$ cat config.mk
export PLATFORM = ihp-sg13g2
export DESIGN_NAME = alu_seq
export DESIGN_NICKNAME = d
export VERILOG_FILES = /design/src/rtl/alu_seq.sv
export SDC_FILE = /design/constraint.sdc
export NUM_CORES = 1
export LEC_CHECK = 0
export ABC_CLOCK_PERIOD_IN_PS = 3200
export CORE_UTILIZATION = 55
export CTS_CLUSTER_DIAMETER = 150
export DETAILED_ROUTE_END_ITERATION = 8
export DONT_BUFFER_PORTS = 1
export PLACE_DENSITY = 0.72
export SYNTH_ARGS = -nofsm -noshare
export SYNTH_HDL_FRONTEND = slang
export SYNTH_SLANG_ARGS = --single-unit
$ cat constraint.sdc
create_clock -name clk -period 3.2 [get_ports clk]
set_clock_uncertainty 0.1 [all_clocks]
set_input_delay 0.16 -clock clk [delete_from_list [all_inputs] [get_ports clk]]
set_output_delay 0.16 -clock clk [all_outputs]
set_load 0.01 [all_outputs]
$ cat src/rtl/alu_seq.sv
// alu_seq: sequential, handshaked ALU between decode and register-file writeback.
//
// Single-cycle ops (add/sub/adc, logic, shifts) register their result on the
// accept edge. MUL runs an iterative shift-add over word_len cycles. Results and
// flags are held in registers and offered on a valid/ready response port.
//
// Handshake rule (both ports): a transfer happens on a rising clk edge where
// valid && ready are both high. A producer keeps valid and its payload stable
// until that edge. in_ready is combinational from state and out_ready.
//
// Ports
//   clk, rst_n             clock, synchronous active-low reset
//   in_valid / in_ready    request handshake; x, y, operation sampled on accept
//   out_valid / out_ready  response handshake; ans and flags are the payload
//   ans                    registered result
//   did_overflow           signed overflow of the last completed op
//   carry                  persistent carry/borrow/shift-out flag
//   is_negative, is_zero   sign and zero flags of the registered ans
//   busy                   high whenever the FSM is not IDLE
//   dbg_state              current FSM state, for observation only

module alu_seq #(
    parameter int word_len = 16,
    parameter int op_len   = 4
) (
    input  logic                clk,
    input  logic                rst_n,
    input  logic                in_valid,
    output logic                in_ready,
    input  logic [word_len-1:0] x,
    input  logic [word_len-1:0] y,
    input  logic [op_len-1:0]   operation,
    output logic                out_valid,
    input  logic                out_ready,
    output logic [word_len-1:0] ans,
    output logic                did_overflow,
    output logic                carry,
    output logic                is_negative,
    output logic                is_zero,
    output logic                busy,
    output logic [1:0]          dbg_state
);

    localparam int W  = word_len;
    localparam int SW = $clog2(word_len);
    localparam int CW = $clog2(word_len + 1);
    localparam logic [CW-1:0] CNT_INIT = CW'(word_len);
    localparam logic [CW-1:0] CNT_LAST = CW'(1);

    localparam logic [op_len-1:0] OP_ADD = op_len'(0);
    localparam logic [op_len-1:0] OP_SUB = op_len'(1);
    localparam logic [op_len-1:0] OP_AND = op_len'(2);
    localparam logic [op_len-1:0] OP_OR  = op_len'(3);
    localparam logic [op_len-1:0] OP_XOR = op_len'(4);
    localparam logic [op_len-1:0] OP_NOT = op_len'(5);
    localparam logic [op_len-1:0] OP_SHL = op_len'(6);
    localparam logic [op_len-1:0] OP_SHR = op_len'(7);
    localparam logic [op_len-1:0] OP_ASR = op_len'(8);
    localparam logic [op_len-1:0] OP_MUL = op_len'(9);
    localparam logic [op_len-1:0] OP_ADC = op_len'(10);

    typedef enum logic [1:0] {
        S_IDLE = 2'd0,
        S_MUL  = 2'd1,
        S_DONE = 2'd2
    } state_t;

    state_t          state_q;
    logic [W-1:0]    ans_q;
    logic            ovf_q;
    logic            carry_q;
    logic            neg_q;
    logic            zero_q;
    logic            out_valid_q;
    logic            busy_q;
    logic [2*W-1:0]  mcand_q;
    logic [W-1:0]    mplier_q;
    logic [2*W-1:0]  acc_q;
    logic [CW-1:0]   cnt_q;

    // Single-cycle datapath, all arithmetic at W+1 bits.
    logic [W:0]      sum_w;
    logic [W:0]      diff_w;
    logic [W:0]      adc_w;
    logic [W:0]      shl_w;
    logic [W:0]      shr_w;
    logic [W:0]      asr_w;
    logic [SW-1:0]   amt;
    logic [W-1:0]    alu_res_d;
    logic            alu_c_d;
    logic            alu_v_d;

    // Multiply step
    logic [2*W-1:0]  acc_d;
    logic            mul_hi_d;

    logic            accept;

    assign accept   = in_valid && in_ready;
    assign in_ready = (state_q == S_IDLE) || ((state_q == S_DONE) && out_ready);

    always_comb begin
        sum_w  = {1'b0, x} + {1'b0, y};
        diff_w = {1'b0, x} - {1'b0, y};
        adc_w  = sum_w + {{W{1'b0}}, carry_q};
        amt    = y[SW-1:0];
        // A spare bit on the far side of each shift catches the last bit shifted
        // out; with amt==0 that bit is the zero padding, so carry comes out 0.
        shl_w  = {1'b0, x} << amt;
        shr_w  = {x, 1'b0} >> amt;
        asr_w  = $signed({x, 1'b0}) >>> amt;

        alu_res_d = x ^ y;
        alu_c_d   = carry_q;
        alu_v_d   = 1'b0;
        case (operation)
            OP_ADD: begin
                alu_res_d = sum_w[W-1:0];
                alu_c_d   = sum_w[W];
                alu_v_d   = (x[W-1] == y[W-1]) && (sum_w[W-1] != x[W-1]);
            end
            OP_SUB: begin
                alu_res_d = diff_w[W-1:0];
                alu_c_d   = diff_w[W];
                alu_v_d   = (x[W-1] != y[W-1]) && (diff_w[W-1] != x[W-1]);
            end
            OP_ADC: begin
                alu_res_d = adc_w[W-1:0];
                alu_c_d   = adc_w[W];
                alu_v_d   = (x[W-1] == y[W-1]) && (adc_w[W-1] != x[W-1]);
            end
            OP_AND: alu_res_d = x & y;
            OP_OR:  alu_res_d = x | y;
            OP_XOR: alu_res_d = x ^ y;
            OP_NOT: alu_res_d = ~x;
            OP_SHL: begin
                alu_res_d = shl_w[W-1:0];
                alu_c_d   = shl_w[W];
            end
            OP_SHR: begin
                alu_res_d = shr_w[W:1];
                alu_c_d   = shr_w[0];
            end
            OP_ASR: begin
                alu_res_d = asr_w[W:1];
                alu_c_d   = asr_w[0];
            end
            default: begin
                alu_res_d = x ^ y;
            end
        endcase
    end

    always_comb begin
        acc_d    = acc_q + (mplier_q[0] ? mcand_q : {(2*W){1'b0}});
        mul_hi_d = |acc_d[2*W-1:W];
    end

    always_ff @(posedge clk) begin
        if (!rst_n) begin
            state_q     <= S_IDLE;
            ans_q       <= '0;
            ovf_q       <= 1'b0;
            carry_q     <= 1'b0;
            neg_q       <= 1'b0;
            zero_q      <= 1'b0;
            out_valid_q <= 1'b0;
            busy_q      <= 1'b0;
            mcand_q     <= '0;
            mplier_q    <= '0;
            acc_q       <= '0;
            cnt_q       <= '0;
        end else if (accept) begin
            // Reached from IDLE or from DONE with out_ready (back-to-back).
            busy_q <= 1'b1;
            if (operation == OP_MUL) begin
                mcand_q     <= {{W{1'b0}}, x};
                mplier_q    <= y;
                acc_q       <= '0;
                cnt_q       <= CNT_INIT;
                out_valid_q <= 1'b0;
                state_q     <= S_MUL;
            end else begin
                ans_q       <= alu_res_d;
                carry_q     <= alu_c_d;
                ovf_q       <= alu_v_d;
                neg_q       <= alu_res_d[W-1];
                zero_q      <= (alu_res_d == '0);
                out_valid_q <= 1'b1;
                state_q     <= S_DONE;
            end
        end else begin
            case (state_q)
                S_MUL: begin
                    acc_q    <= acc_d;
                    mcand_q  <= mcand_q << 1;
                    mplier_q <= mplier_q >> 1;
                    cnt_q    <= cnt_q - CNT_LAST;
                    // Last step: the product is complete in acc_d this cycle.
                    if (cnt_q == CNT_LAST) begin
                        ans_q       <= acc_d[W-1:0];
                        carry_q     <= mul_hi_d;
                        ovf_q       <= mul_hi_d;
                        neg_q       <= acc_d[W-1];
                        zero_q      <= (acc_d[W-1:0] == '0);
                        out_valid_q <= 1'b1;
                        state_q     <= S_DONE;
                    end
                end
                S_DONE: begin
                    if (out_ready) begin
                        out_valid_q <= 1'b0;
                        busy_q      <= 1'b0;
                        state_q     <= S_IDLE;
                    end
                end
                S_IDLE: begin
                    busy_q <= 1'b0;
                end
                default: begin
                    out_valid_q <= 1'b0;
                    busy_q      <= 1'b0;
                    state_q     <= S_IDLE;
                end
            endcase
        end
    end

    // is_zero is a register rather than a decode of ans so that reset leaves
    // every flag low, including while ans itself is zero.
    assign ans          = ans_q;
    assign did_overflow = ovf_q;
    assign carry        = carry_q;
    assign is_negative  = neg_q;
    assign is_zero      = zero_q;
    assign out_valid    = out_valid_q;
    assign busy         = busy_q;
    assign dbg_state    = state_q;

endmodule
======== After elaboration in Yosys (flattened, before gate mapping) ========
Index checks and enable logic that the tools add are counted.
word-level totals
  input bits .............................. 40
  logic and storage cells ................. 112
  register bits after elaboration ......... 109
operators by class
  equality and inequality tests ........... 24
  reduce and logical (&&, ||, !) cells .... 18
  shifts and indexed selects .............. 3
  add/sub/neg operators ................... 5
  mux-type cells .......................... 46
  bitwise logic cells ..................... 4
operators by type and width
  cell                                           count
  two-way mux 32 bit                             7
  one-hot mux 16 bit (9 select lines)            1
  two-way mux 16 bit                             7
  adder 32 bit                                   1
  logical NOT 16 bit                             2
  two-way mux 1 bit                              19
  adder 16 x 16 -> 17 bit                        1
  adder 17 x 1 -> 17 bit                         1
  << shifter 16 x 4 -> 17 bit                    1
  >> shifter 17 x 4 -> 17 bit                    1
  >>> shifter 17 x 4 -> 17 bit                   1
  subtractor 16 x 16 -> 17 bit                   1
  AND 16 bit                                     1
  inverter 16 bit                                1
  bitwise OR 16 bit                              1
  OR reduction 16 bit                            1
  bitwise XOR 16 bit                             1
  two-way mux 5 bit                              3
  == test 4 x 3 -> 1 bit, second input constant  3
  == test 4 bit, second input constant           3
  == test 4 x 2 -> 1 bit, second input constant  2
  two-way mux 2 bit                              4
  != test 7 x 1 -> 1 bit, second input constant  1
  != test 2 bit, second input constant           3
  21 further kinds                               33

======== Depth between registers and ports, before layout ========
Gate-level depths: netlist of the first run.
  depth after elaboration ................. 7
  gate-level depth with buffers ........... 21
  depth with buffers taken out ............ 14

======== Worst setup path before layout of the first run ========
OpenSTA, ideal clock, no wires.
  kind .................................... input to register
  start ................................... in y[0]
  end ..................................... reg ans_q[15], in the netlist ans[15]
  library setup time ...................... 121 ps
  setup slack ............................. 706 ps
  arrival time ............................ 2,273 ps
  required time ........................... 2,979 ps
  stages .................................. 20
  path through ............................ buf_16 > and2_1 > buf_4 > a21o_1 > a21o_1 > buf_8 > a221oi_1 > buf_4 > a221oi_1 > buf_4 > nor4_2 > o21ai_1 > xnor2_1 > nor3_2 > and2_1 > buf_8 > mux2_2 > nor2_2 > or4_1 > nand3_1
between the ends
  cells in the longest elaborated chain, start to end .. 5
  elaborated cells between the ends (all ways) .. 9
  those cells by class .................... add/sub (3); shift (3); mux (3)
RTL lines
  item                                     RTL line  text
  start: declaration                       31        input logic [word_len-1:0] y,
  adder 16 x 16 -> 17 bit                  103       sum_w = {1'b0, x} + {1'b0, y};
  adder 17 x 1 -> 17 bit                   105       adc_w = sum_w + {{W{1'b0}}, carry_q};
  one-hot mux 16 bit (9 select lines) (*)  116       case (operation)
  two-way mux 16 bit (*)                   176       if (operation == OP_MUL) begin
  two-way mux 16 bit (*)                   173       end else if (accept) begin
  end signal: assignment                   184       ans_q <= alu_res_d;
  end signal: assignment                   201       ans_q <= acc_d[W-1:0];
  end: declaration                         69        logic [W-1:0] ans_q;
Every way passes the cells marked *; elsewhere a longest branch is shown, timed or not. The select of a mux whose other input is x is not followed.
A chain may end at the register's enable or synchronous reset.

======== Final worst setup path of the first run ========
  start ................................... reg mplier_q[0]
  end ..................................... reg ovf_q, in the netlist did_overflow
between the ends
  cells in the longest elaborated chain, start to end .. 6
RTL lines
  item                      RTL line  text
  start: declaration        77        logic [W-1:0] mplier_q;
  start signal: assignment  178       mplier_q <= y;
  start signal: assignment  197       mplier_q <= mplier_q >> 1;
  two-way mux 32 bit        155       acc_d = acc_q + (mplier_q[0] ? mcand_q : {(2*W){1'b0}});
  adder 32 bit              155
  OR reduction 16 bit       156       mul_hi_d = |acc_d[2*W-1:W];
  two-way mux 1 bit         200       if (cnt_q == CNT_LAST) begin
  two-way mux 1 bit         193       case (state_q)
  two-way mux 1 bit         173
  end signal: assignment    186       ovf_q <= alu_v_d;
  end signal: assignment    203       ovf_q <= mul_hi_d;
  end: declaration          70        logic ovf_q;
Every way passes these cells. The select of a mux whose other input is x is not followed.

==> impl_metrics.json, run 1 <==
{
  "grt_pass1_vias": 13800,
  "clock_path_buffers": 2,
  "r2r_setup_slack_ns": 0.21,
  "slew_viol_final": 0,
  "place_area_sq_um": 23400,
  "die_area_sq_um": 59600,
  "track_usage": 0.130,
  "min_to": "dbg_state[0]",
  "timing.rr.end": "did_overflow",
  "gr-max-usage-layer": "Metal2",
  "cp_num_buf_inv": 4,
  "drive_gt1_frac": 0.0180,
  "start_util": 0.564,
  "cp_data_required_time_ns": 3.27,
  "clock_latency_ns": 0.31,
  "synth_top_area_frac": 0.218,
  "cts_tree": "built",
  "gr-total-overflow": 0,
  "post-dp-hpwl_um": 45100,
  "worstPathMaxFanout": 8,
  "io_buffers": 0,
  "synthToLayoutAreaGrowth_pct": 2.82,
  "min_from": "in_valid",
  "hold_depth": 4,
  "total_power_w": 0.00399,
  "num_antenna_cells": 0,
  "cp_top_family": "compound AO/OA/AOI/OAI gates",
  "status": "complete, but fails checks",
  "setup_viol": 0,
  "grt.metal2_usage": 0.306,
  "ctsResizeCount": 0,
  "finalInstanceArea_sq_um": 24700,
  "rsz0062_at_grt": "no",
  "setup_tns_ns": 0,
  "core.rowCount": 54,
  "cp.arrival_ns": 3.06,
  "synth_seq_area_share": 0.218,
  "yosysWarnings": 1,
  "dieHeight_um": 244,
  "grt_max_degree": 56,
  "ant_nets": 0,
  "cp-end-kind": "flip-flop",
  "vias_per_cell": 7.05,
  "wl_per_cell_um": 28.7,
  "hold_viol": 0,
  "routed-wl-metal4_um": 5170,
  "crit_slowest_cell": "a221oi_1",
  "crit_type": "reg2reg",
  "hp-class": "in2reg",
  "relSlewSlack": 0.766,
  "utilization": 0.580,
  "clock-sinks": 107,
  "final_nets": 2096,
  "synth.distinct_cells": 41,
  "drv_cap": 0,
  "fmax_mhz": 335,
  "violations": "fanout limit",
  "synth_area_leader_cell": "dfrbpq_1",
  "die_w_um": 244,
  "gp_congestion": 0.540,
  "timing.rr.start": "mplier_q[0]",
  "cp_slowest_stage_delay_ns": 0.31,
  "place_ws_ns": 0.176,
  "cts_made_buffers": 17,
  "period_needed_ns": 2.99,
  "ys_ff_latch": 107,
  "clk_pin_slew_worst_paths_ns": 0.03,
  "crit_chain": "buf_2 -> buf_1 -> buf_2 -> o21ai_1 -> nand3_1 -> a221oi_1 -> o21ai_1 -> a221oi_1 -> o21ai_1 -> o21ai_1 -> buf_8 -> a21o_1 -> a221oi_1 -> nor3_1 -> mux2_1 -> xor2_1 -> nor2b_1 -> a221oi_1",
  "drt_iter0_drc": 1310,
  "use_metal4": 0.00629,
  "ir_drop_mv": 8.51,
  "antenna_found_initial": 0,
  "powerDensity_nw_per_um2": 161,
  "syn_avg_cell_area_sq_um": 11.8,
  "htreeDepth": 4,
  "wl_metal2_um": 26300,
  "setup_ws_ns": 0.212,
  "wl_metal3_um": 27400,
  "postSynthCellCount": 2041,
  "synth_area_sq_um": 24100,
  "drc": 0,
  "fin_crit_sh": 0.934,
  "grt_use_metal3": 0.217,
  "worst_slew_pin_slew_ns": 0.586,
  "synth_flop_cell": "dfrbpq_1",
  "startpoint_type": "flip-flop",
  "grt_pass1_wl_um": 91600,
  "p_leak_nw": 1200,
  "io_pins": 65,
  "core_area_sq_um": 42600,
  "wl_um": 59200,
  "vias": 14500,
  "clock-root-buffer": "buf_8",
  "num_tap_cells": 0,
  "fanout_violations": 1,
  "synthTopCellsByArea": "dfrbpq_1, o21ai_1, a21oi_1, buf_1, nand2_1",
  "ff2ff_path_depth": 18,
  "firstDrtPassIters": 5
}
[cell usage after synthesis, types with 2 or more instances]
master      n
and3_1     12
nand4_1    24
nor3_1     74
nor2_2      2
nand3_1   106
inv_1      47
or2_1      31
nand2b_1   45
or3_1      11
nand3b_1   10
inv_2       4
buf_1     224
nor4_1     19
buf_4      12
and2_1     75
o21ai_1   207
xnor2_1    53
buf_16      2
mux4_1      8
a21oi_1   181
a221oi_1   85
nand2_1   187
buf_8       8
mux2_1     48
a21o_1     36
or4_1       5
and4_1      4
nor2_1    185
dfrbpq_1  107
nor3_2      2
a22oi_1    62
buf_2      48
nor4_2      3
xor2_1     51
nor2b_1    57
[what timing repair did]
item	CTS	global route
hold buffers	32	0
setup endpoints to repair	0	2
endpoints found under the hold margin	47	0
setup buffers	0	1
[logic make-up after synthesis]
kind of cell              share of synthesized area
and+or+nand+nor                               0.307
other                                      0.000302
buffers and inverters                         0.118
xor gates and xnor gates                     0.0628
muxes                                        0.0497
AOI/OAI and AO/OA                             0.245
DFF                                           0.218
[placed cells by master (no fill, tap or decap), types with 5 or more instances in the layout]
cell type	Yosys	layout
inv_1	47	52
a221oi_1	85	85
a21oi_1	181	181
nor2_1	185	185
dlygate4sd3_1	0	32
a21o_1	36	36
or3_1	11	11
o21ai_1	207	207
nand3_1	106	106
a22oi_1	62	62
dfrbpq_1	107	107
tiehi	1	107
nand3b_1	10	10
or2_1	31	31
nand2b_1	45	45
nand2_1	187	187
nor4_1	19	19
buf_16	2	16
or4_1	5	5
buf_1	224	148
mux2_1	48	48
nor3_1	74	74
mux4_1	8	8
and3_1	12	12
and2_1	75	75
xor2_1	51	51
nand4_1	24	24
xnor2_1	53	53
nor2b_1	57	57
[metrics by stage]
stage | hold slack [ns] | cells
after global placement | 0.161 | 2001
final | 0.0259 | 2059
after global routing | 0.00480 | 2059
after detailed placement | 0.166 | 2001
after CTS | 0.00686 | 2055
after floorplan | 0.179 | 2147
[registers in the layout (all words and copies together), names as in the netlist]
| name | cells |
|---|---|
| mcand_q | 32 |
| did_overflow | 1 |
| is_zero | 1 |
| acc_q | 32 |
| busy | 1 |
| ans | 16 |
| carry | 1 |
| cnt_q | 5 |
| dbg_state | 2 |
| mplier_q | 16 |
[routing by layer]
| metal | vias up | share of wire |
|---|---|---|
| Metal5 | - | 0.0039 |
| Metal4 | 29 | 0.087 |
| Metal3 | 762 | 0.46 |
| Metal2 | 6675 | 0.45 |
| Metal1 | 7053 | - |
[worst reg2reg max path, stage by stage, from the launching register on]
cell and delay, ns:
dfrbpq_1 0.23, buf_2 0.13, buf_1 0.15, buf_2 0.15, o21ai_1 0.08, nand3_1 0.13
a221oi_1 0.31, o21ai_1 0.10, a221oi_1 0.19, o21ai_1 0.09, o21ai_1 0.08, buf_8 0.13
a21o_1 0.12, a221oi_1 0.10, nor3_1 0.17, mux2_1 0.20, xor2_1 0.14, nor2b_1 0.17
a221oi_1 0.10
[worst max path at each step]
stage	start	end	slack, ns	cells past startpoint
2_1_floorplan	y[0]	ans[15]	0.71	20
3_3_place_gp	mplier_q[0]	did_overflow	0.32	16
3_5_place_dp	mplier_q[0]	did_overflow	0.18	16
4_1_cts	mplier_q[0]	did_overflow	0.17	16
5_1_grt	mplier_q[0]	did_overflow	0.06	18
6_report	mplier_q[0]	did_overflow	0.21	18
[power by group]
part | internal, W | switching, W | total, W
clock network | 0.000754 | 0.000402 | 0.00116
logic | 0.000332 | 0.000532 | 0.000864
registers | 0.00191 | 0.0000536 | 0.00197
[final cells by class]
type                            instances  area [sq um]
Inverter                               53           314
Clock inverter                          5          27.2
Multi-Input combinational cell       1586         16000
Tie cell                              107           777
Timing Repair Buffer                  184          1650
Clock buffer                           17           749
Fill cell                            2512         17900
Sequential cell                       107          5240
Power figures use the tool's default switching activity.
==> run 2, diff against run 1 <==
Settings changed: GPL_TIMING_DRIVEN set to 0.
==> run 2 against run 1 <==
Effect of this change:
- via count grew 13%
- non-clock buffer count grew 290
- the run still ends with fanout limit unresolved
- sequential power is essentially flat
- die area is the same
- final cell count grew 14%
- fmax shrank 4.0%
- sequential cell count is the same
- total power grew 7.7%
- combinational power grew 35%
- hold slack gained 0.013 ns
- global-route usage grew 3.6 points
==> impl_metrics.json, run 2 (synthesis results as in run 1) <==
{
  "rsz0062_at_grt": "no",
  "antenna_found_initial": 0,
  "cts_tree": "built",
  "finalInstanceArea_sq_um": 27200,
  "status": "complete, but fails checks",
  "cts_made_buffers": 17,
  "switchingPower_w": 0.00121,
  "total_power_w": 0.00430,
  "cp.arrival_ns": 3.18,
  "routed-wl-metal4_um": 7220,
  "seq_power_share": 0.453,
  "crit_type": "in2reg",
  "io_pins": 65,
  "synthToLayoutAreaGrowth_pct": 13.0,
  "setup_tns_ns": 0,
  "vias": 16400,
  "cp-end-kind": "flip-flop",
  "grt_pass1_vias": 15600,
  "min_from": "y[6]",
  "drive_gt1_frac": 0.0562,
  "hp-class": "in2reg",
  "crit_chain": "dlygate4sd3_1 -> buf_8 -> buf_1 -> nand2_1 -> a21oi_1 -> a21o_1 -> buf_8 -> a221oi_1 -> buf_4 -> a221oi_1 -> buf_4 -> nor4_2 -> o21ai_1 -> xnor2_1 -> buf_2 -> nor3_2 -> nor2b_1 -> a221oi_1 -> a21o_1 -> a21oi_1",
  "wl_um": 76100,
  "die_w_um": 244,
  "wl_metal3_um": 36900,
  "num_tap_cells": 0,
  "wl_metal2_um": 30000,
  "ant_nets": 0,
  "drc": 0,
  "clk_pin_slew_worst_paths_ns": 0.03,
  "placedCellCount": 2316,
  "fanout_violations": 1,
  "clock-root-buffer": "buf_8",
  "track_usage": 0.166,
  "gp_congestion": 0.570,
  "final_nets": 2386,
  "r2r_setup_slack_ns": 0.18,
  "hold_viol": 0,
  "layout_commonest_cell": "buf_1",
  "num_antenna_cells": 0,
  "final_cells": 2349,
  "cp_num_buf_inv": 7,
  "p_int_w": 0.00308,
  "htreeDepth": 4,
  "dieHeight_um": 244,
  "ir_drop_mv": 3.36,
  "p_sw_frac": 0.283,
  "slew_viol_final": 0,
  "crit_slowest_cell": "dlygate4sd3_1",
  "wl_per_cell_um": 32.4,
  "worst_slew_pin_slew_ns": 0.437,
  "timing.rr.end": "did_overflow",
  "cp_slowest_stage_delay_ns": 0.38,
  "combPwrFrac": 0.272,
  "firstDrtPassIters": 5,
  "period_needed_ns": 3.11,
  "relSlewSlack": 0.826,
  "io_buffers": 0,
  "place_area_sq_um": 26000,
  "clock_path_buffers": 2,
  "startpoint_type": "input port",
  "cp_data_required_time_ns": 3.27,
  "p_leak_nw": 1090,
  "fmax_mhz": 321,
  "grt_pass1_wl_um": 112000,
  "cp_top_family": "compound AO/OA/AOI/OAI gates",
  "crit_path_start": "x[3]",
  "reg_top3": "acc_q (32), mcand_q (32)",
  "timing.rr.start": "mplier_q[0]",
  "critical_path_depth": 20,
  "ff2ff_path_depth": 21,
  "pwr-share-clk": 0.276,
  "core.rowCount": 54,
  "crit_top_cell": "a221oi_1",
  "core_area_sq_um": 42600,
  "post-dp-hpwl_um": 62500,
  "start_util": 0.564,
  "clock_latency_ns": 0.31,
  "die_area_sq_um": 59600,
  "setup_viol": 0,
  "worstPathMaxFanout": 8,
  "drt_iter0_drc": 1500,
  "clock-sinks": 107,
  "utilization": 0.637,
  "gr-total-overflow": 0,
  "final_cell_mix": "buf_1, o21ai_1, nand2_1, nor2_1, a21oi_1",
  "violations": "fanout limit",
  "vias_per_cell": 6.97,
  "fin_crit_sh": 0.973,
  "drv_cap": 0,
  "cp-endpoint": "ans[13]",
  "grt_max_degree": 17,
  "powerDensity_nw_per_um2": 158
}
## run 2: cell types whose count changed in the layout (fill, tap and decap cells not counted), sizes merged
cell / before / now
dlygate4sd3: 32 / 3
buf: 169 / 488
## run 2: worst reg2reg max path, stage by stage, from the launching register on
cell	delay, ns
dfrbpq_2	0.21
buf_4	0.12
buf_4	0.13
and2_1	0.10
buf_1	0.10
xnor2_1	0.07
nor4_1	0.13
nand3_1	0.12
buf_2	0.12
a21oi_1	0.10
a221oi_1	0.12
buf_4	0.12
o21ai_1	0.14
buf_2	0.15
a21o_1	0.08
buf_2	0.09
a221oi_1	0.10
nor3_2	0.15
mux2_1	0.21
xor2_1	0.12
nor2b_2	0.18
a221oi_1	0.11
## run 2: worst min path at each step
stage / end / slack (ns) / depth (start not counted)
global placement: acc_q[31] / 0.19 / 2
CTS: mplier_q[6] / 0.01 / 3
finish: mplier_q[6] / 0.04 / 3
global route: mplier_q[6] / 0.03 / 3
detailed placement: acc_q[31] / 0.20 / 2
floorplan: acc_q[31] / 0.18 / 2
## run 2: routing by layer
metal	GRT usage	share of wire	up-vias
Metal5	0.0135	0.026	-
Metal4	0.0165	0.095	112
Metal3	0.294	0.48	1083
Metal2	0.344	0.39	7521
Metal1	-	-	7656
## run 2: power groups by stage
stage | combinational (W) | clock, W | sequential [W]
6_report | 0.00117 | 0.00118 | 0.00195
5_1_grt | 0.00124 | 0.00123 | 0.00195
4_1_cts | 0.00110 | 0.00119 | 0.00195
3_5_place_dp | 0.00108 | 0 | 0.00196
3_3_place_gp | 0.000982 | 0 | 0.00196
2_1_floorplan | 0.000720 | 0 | 0.00195
## run 2: area by class of cell
class	count	area (sq um)
multi-input combinational	1586	16100
fill	2355	15500
sequential	107	5240
buffer	294	2540
timing repair buffer	180	1470
tie	107	777
clock buffer	17	749
inverter	53	314
clock inverter	5	27.2
## run 2: per-stage QoR
stage	setup slack, ns	hold WS [ns]
after CTS	0.000699	0.0119
after global routing	0.0141	0.0260
final	0.0868	0.0390
after detailed placement	-1.44	0.204
after floorplan	0.706	0.179
after global placement	-0.0989	0.193
## run 2: timing repair
item,CTS,global route
hold buffers,3,0
pin swaps,1,14
gates resized for setup,26,20
gates cloned,0,0
hold endpoints to repair,3,0
setup buffers,0,8
endpoints found under the setup margin,28,9
==> run 3, diff against run 2 <==
Settings changed: SETUP_SLACK_MARGIN set to 0.15.
==> run 3 against run 2 <==
Effect of this change:
- the run still ends with fanout limit unresolved
- final cell count up 0.13%
- sequential power about the same
- hold slack got worse by 0.00080 ns
- non-clock buffer count is 3 higher
- utilization rose by 0.23 points
- worst setup slack gained 0.16 ns
- fmax rose by 5.5%
- combinational power is essentially flat
- critical path type unchanged
- largest power group unchanged
- highest routed layer unchanged
==> impl_metrics.json, run 3 (synthesis results as in run 1) <==
{
  "vias": 16300,
  "wl_metal2_um": 30000,
  "cp_slowest_stage_delay_ns": 0.27,
  "crit_path_start": "y[2]",
  "io_pins": 65,
  "powerDensity_nw_per_um2": 158,
  "cp.arrival_ns": 3.04,
  "ff2ff_path_depth": 20,
  "start_util": 0.564,
  "timing.rr.end": "did_overflow",
  "num_antenna_cells": 0,
  "worst_slew_pin_slew_ns": 0.441,
  "worstPathMaxFanout": 8,
  "antenna_found_initial": 0,
  "layout_commonest_cell": "buf_1",
  "gp_congestion": 0.570,
  "period_needed_ns": 2.95,
  "post-dp-hpwl_um": 62500,
  "crit_top_cell": "buf_1",
  "ant_nets": 0,
  "cp_num_buf_inv": 9,
  "vias_per_cell": 6.92,
  "relSlewSlack": 0.824,
  "grt_pass1_wl_um": 112000,
  "rsz0062_at_grt": "yes",
  "timing.rr.start": "mcand_q[6]",
  "utilization": 0.640,
  "fanout_violations": 1,
  "crit_chain": "buf_8 -> buf_1 -> inv_8 -> buf_1 -> buf_1 -> buf_1 -> buf_1 -> buf_1 -> buf_1 -> mux2_1 -> a221oi_1 -> nand4_1 -> or4_1 -> nor4_1 -> nand4_1 -> nand3_1",
  "violations": "fanout limit",
  "core_area_sq_um": 42600,
  "reg_top3": "acc_q (32), mcand_q (32)",
  "clock-root-buffer": "buf_8",
  "final_nets": 2389,
  "crit_slowest_cell": "buf_1",
  "drive_gt1_frac": 0.0582,
  "setup_tns_ns": 0,
  "n_fill_cell": 2346,
  "drv_cap": 0,
  "setup_viol": 0,
  "routed-wl-metal4_um": 7370,
  "hold_viol": 0,
  "ir_drop_mv": 2.97,
  "track_usage": 0.166,
  "r2r_setup_slack_ns": 0.27,
  "placedCellCount": 2316,
  "final_cells": 2352,
  "firstDrtPassIters": 5,
  "wl_metal3_um": 36700,
  "gr-total-overflow": 0,
  "cts_made_buffers": 17,
  "grt_max_degree": 17,
  "final_cell_mix": "buf_1, o21ai_1, nand2_1, nor2_1, a21oi_1",
  "synthToLayoutAreaGrowth_pct": 13.4,
  "p_leak_nw": 1090,
  "cts_tree": "built",
  "drc": 0,
  "fin_crit_sh": 0.922,
  "clock_latency_ns": 0.31,
  "multi_input_area_sq_um": 16000,
  "regArea_sq_um": 5240,
  "fmax_mhz": 339,
  "crit_type": "in2reg",
  "cp_data_required_time_ns": 3.29,
  "grt_pass1_vias": 15600,
  "die_w_um": 244,
  "dieHeight_um": 244,
  "critical_path_depth": 16,
  "hold_depth": 3,
  "total_power_w": 0.00431,
  "clk_pin_slew_worst_paths_ns": 0.03,
  "wl_um": 76100,
  "clock-sinks": 107,
  "die_area_sq_um": 59600,
  "num_tap_cells": 0,
  "clock_path_buffers": 2,
  "cp-end-kind": "flip-flop",
  "io_buffers": 0,
  "status": "complete, but fails checks",
  "core.rowCount": 54,
  "htreeDepth": 4,
  "slew_viol_final": 0,
  "drt_iter0_drc": 1476,
  "hp-class": "in2reg",
  "wl_per_cell_um": 32.3,
  "cp-endpoint": "is_zero",
  "cp_top_family": "buffers and inverters",
  "startpoint_type": "input port"
}
==> run 3: cell count changes in the layout (fill, tap and decap cells not counted), sizes merged <==
| cell | previous run | this run |
|---|---|---|
| buf | 488 | 491 |
==> run 3: stage by stage <==
step           setup WS [ns]  area [sq um]  hold WS [ns]
2_1_floorplan          0.706         24800         0.179
3_3_place_gp         -0.0989         24800         0.193
3_5_place_dp           -1.44         26000         0.204
4_1_cts                0.154         27000        0.0119
5_1_grt                0.123         27300        0.0260
6_report               0.248         27300        0.0382
==> run 3: cell type report <==
| type | instances | area share |
|---|---|---|
| Clock buffer | 17 | 0.0275 |
| Inverter | 53 | 0.0115 |
| Clock inverter | 5 | 0.000998 |
| Sequential cell | 107 | 0.192 |
| Multi-Input combinational cell | 1586 | 0.588 |
| Tie cell | 107 | 0.0285 |
| Buffer | 294 | 0.0947 |
| Timing Repair Buffer | 183 | 0.0562 |
==> run 3: worst min path at each step <==
stage               slack [ns]       from          end
floorplan                 0.18  acc_q[31]    acc_q[31]
global placement          0.19  acc_q[31]    acc_q[31]
finish                    0.04       y[6]  mplier_q[6]
detailed placement        0.20  acc_q[31]    acc_q[31]
CTS                       0.01       y[6]  mplier_q[6]
global route              0.03       y[6]  mplier_q[6]
==> run 3: where the power goes <==
group          switching (W)  internal, W
logic               0.000753     0.000422
registers          0.0000338      0.00191
clock network       0.000430     0.000754
total                0.00122      0.00309
==> run 3: worst min-delay path: stages <==
cell      delay (ns)
buf_4           0.09
a221oi_1        0.12
nor3_1          0.04
==> run 3: what timing repair did <==
action | in CTS | in global routing
gates resized for setup | 35 | 23
hold buffers | 3 | 0
setup endpoints to repair | 33 | 8
hold endpoints to repair | 3 | 0
setup buffers | 2 | 9
pin swaps | 4 | 20
==> run 3: metal layers <==
metal   GRT usage  share of wire  vias to the layer above
Metal5     0.0132          0.026                        -
Metal1          -              -                     7659
Metal4     0.0172          0.097                      107
Metal2      0.344           0.39                     7435
Metal3      0.294           0.48                     1080
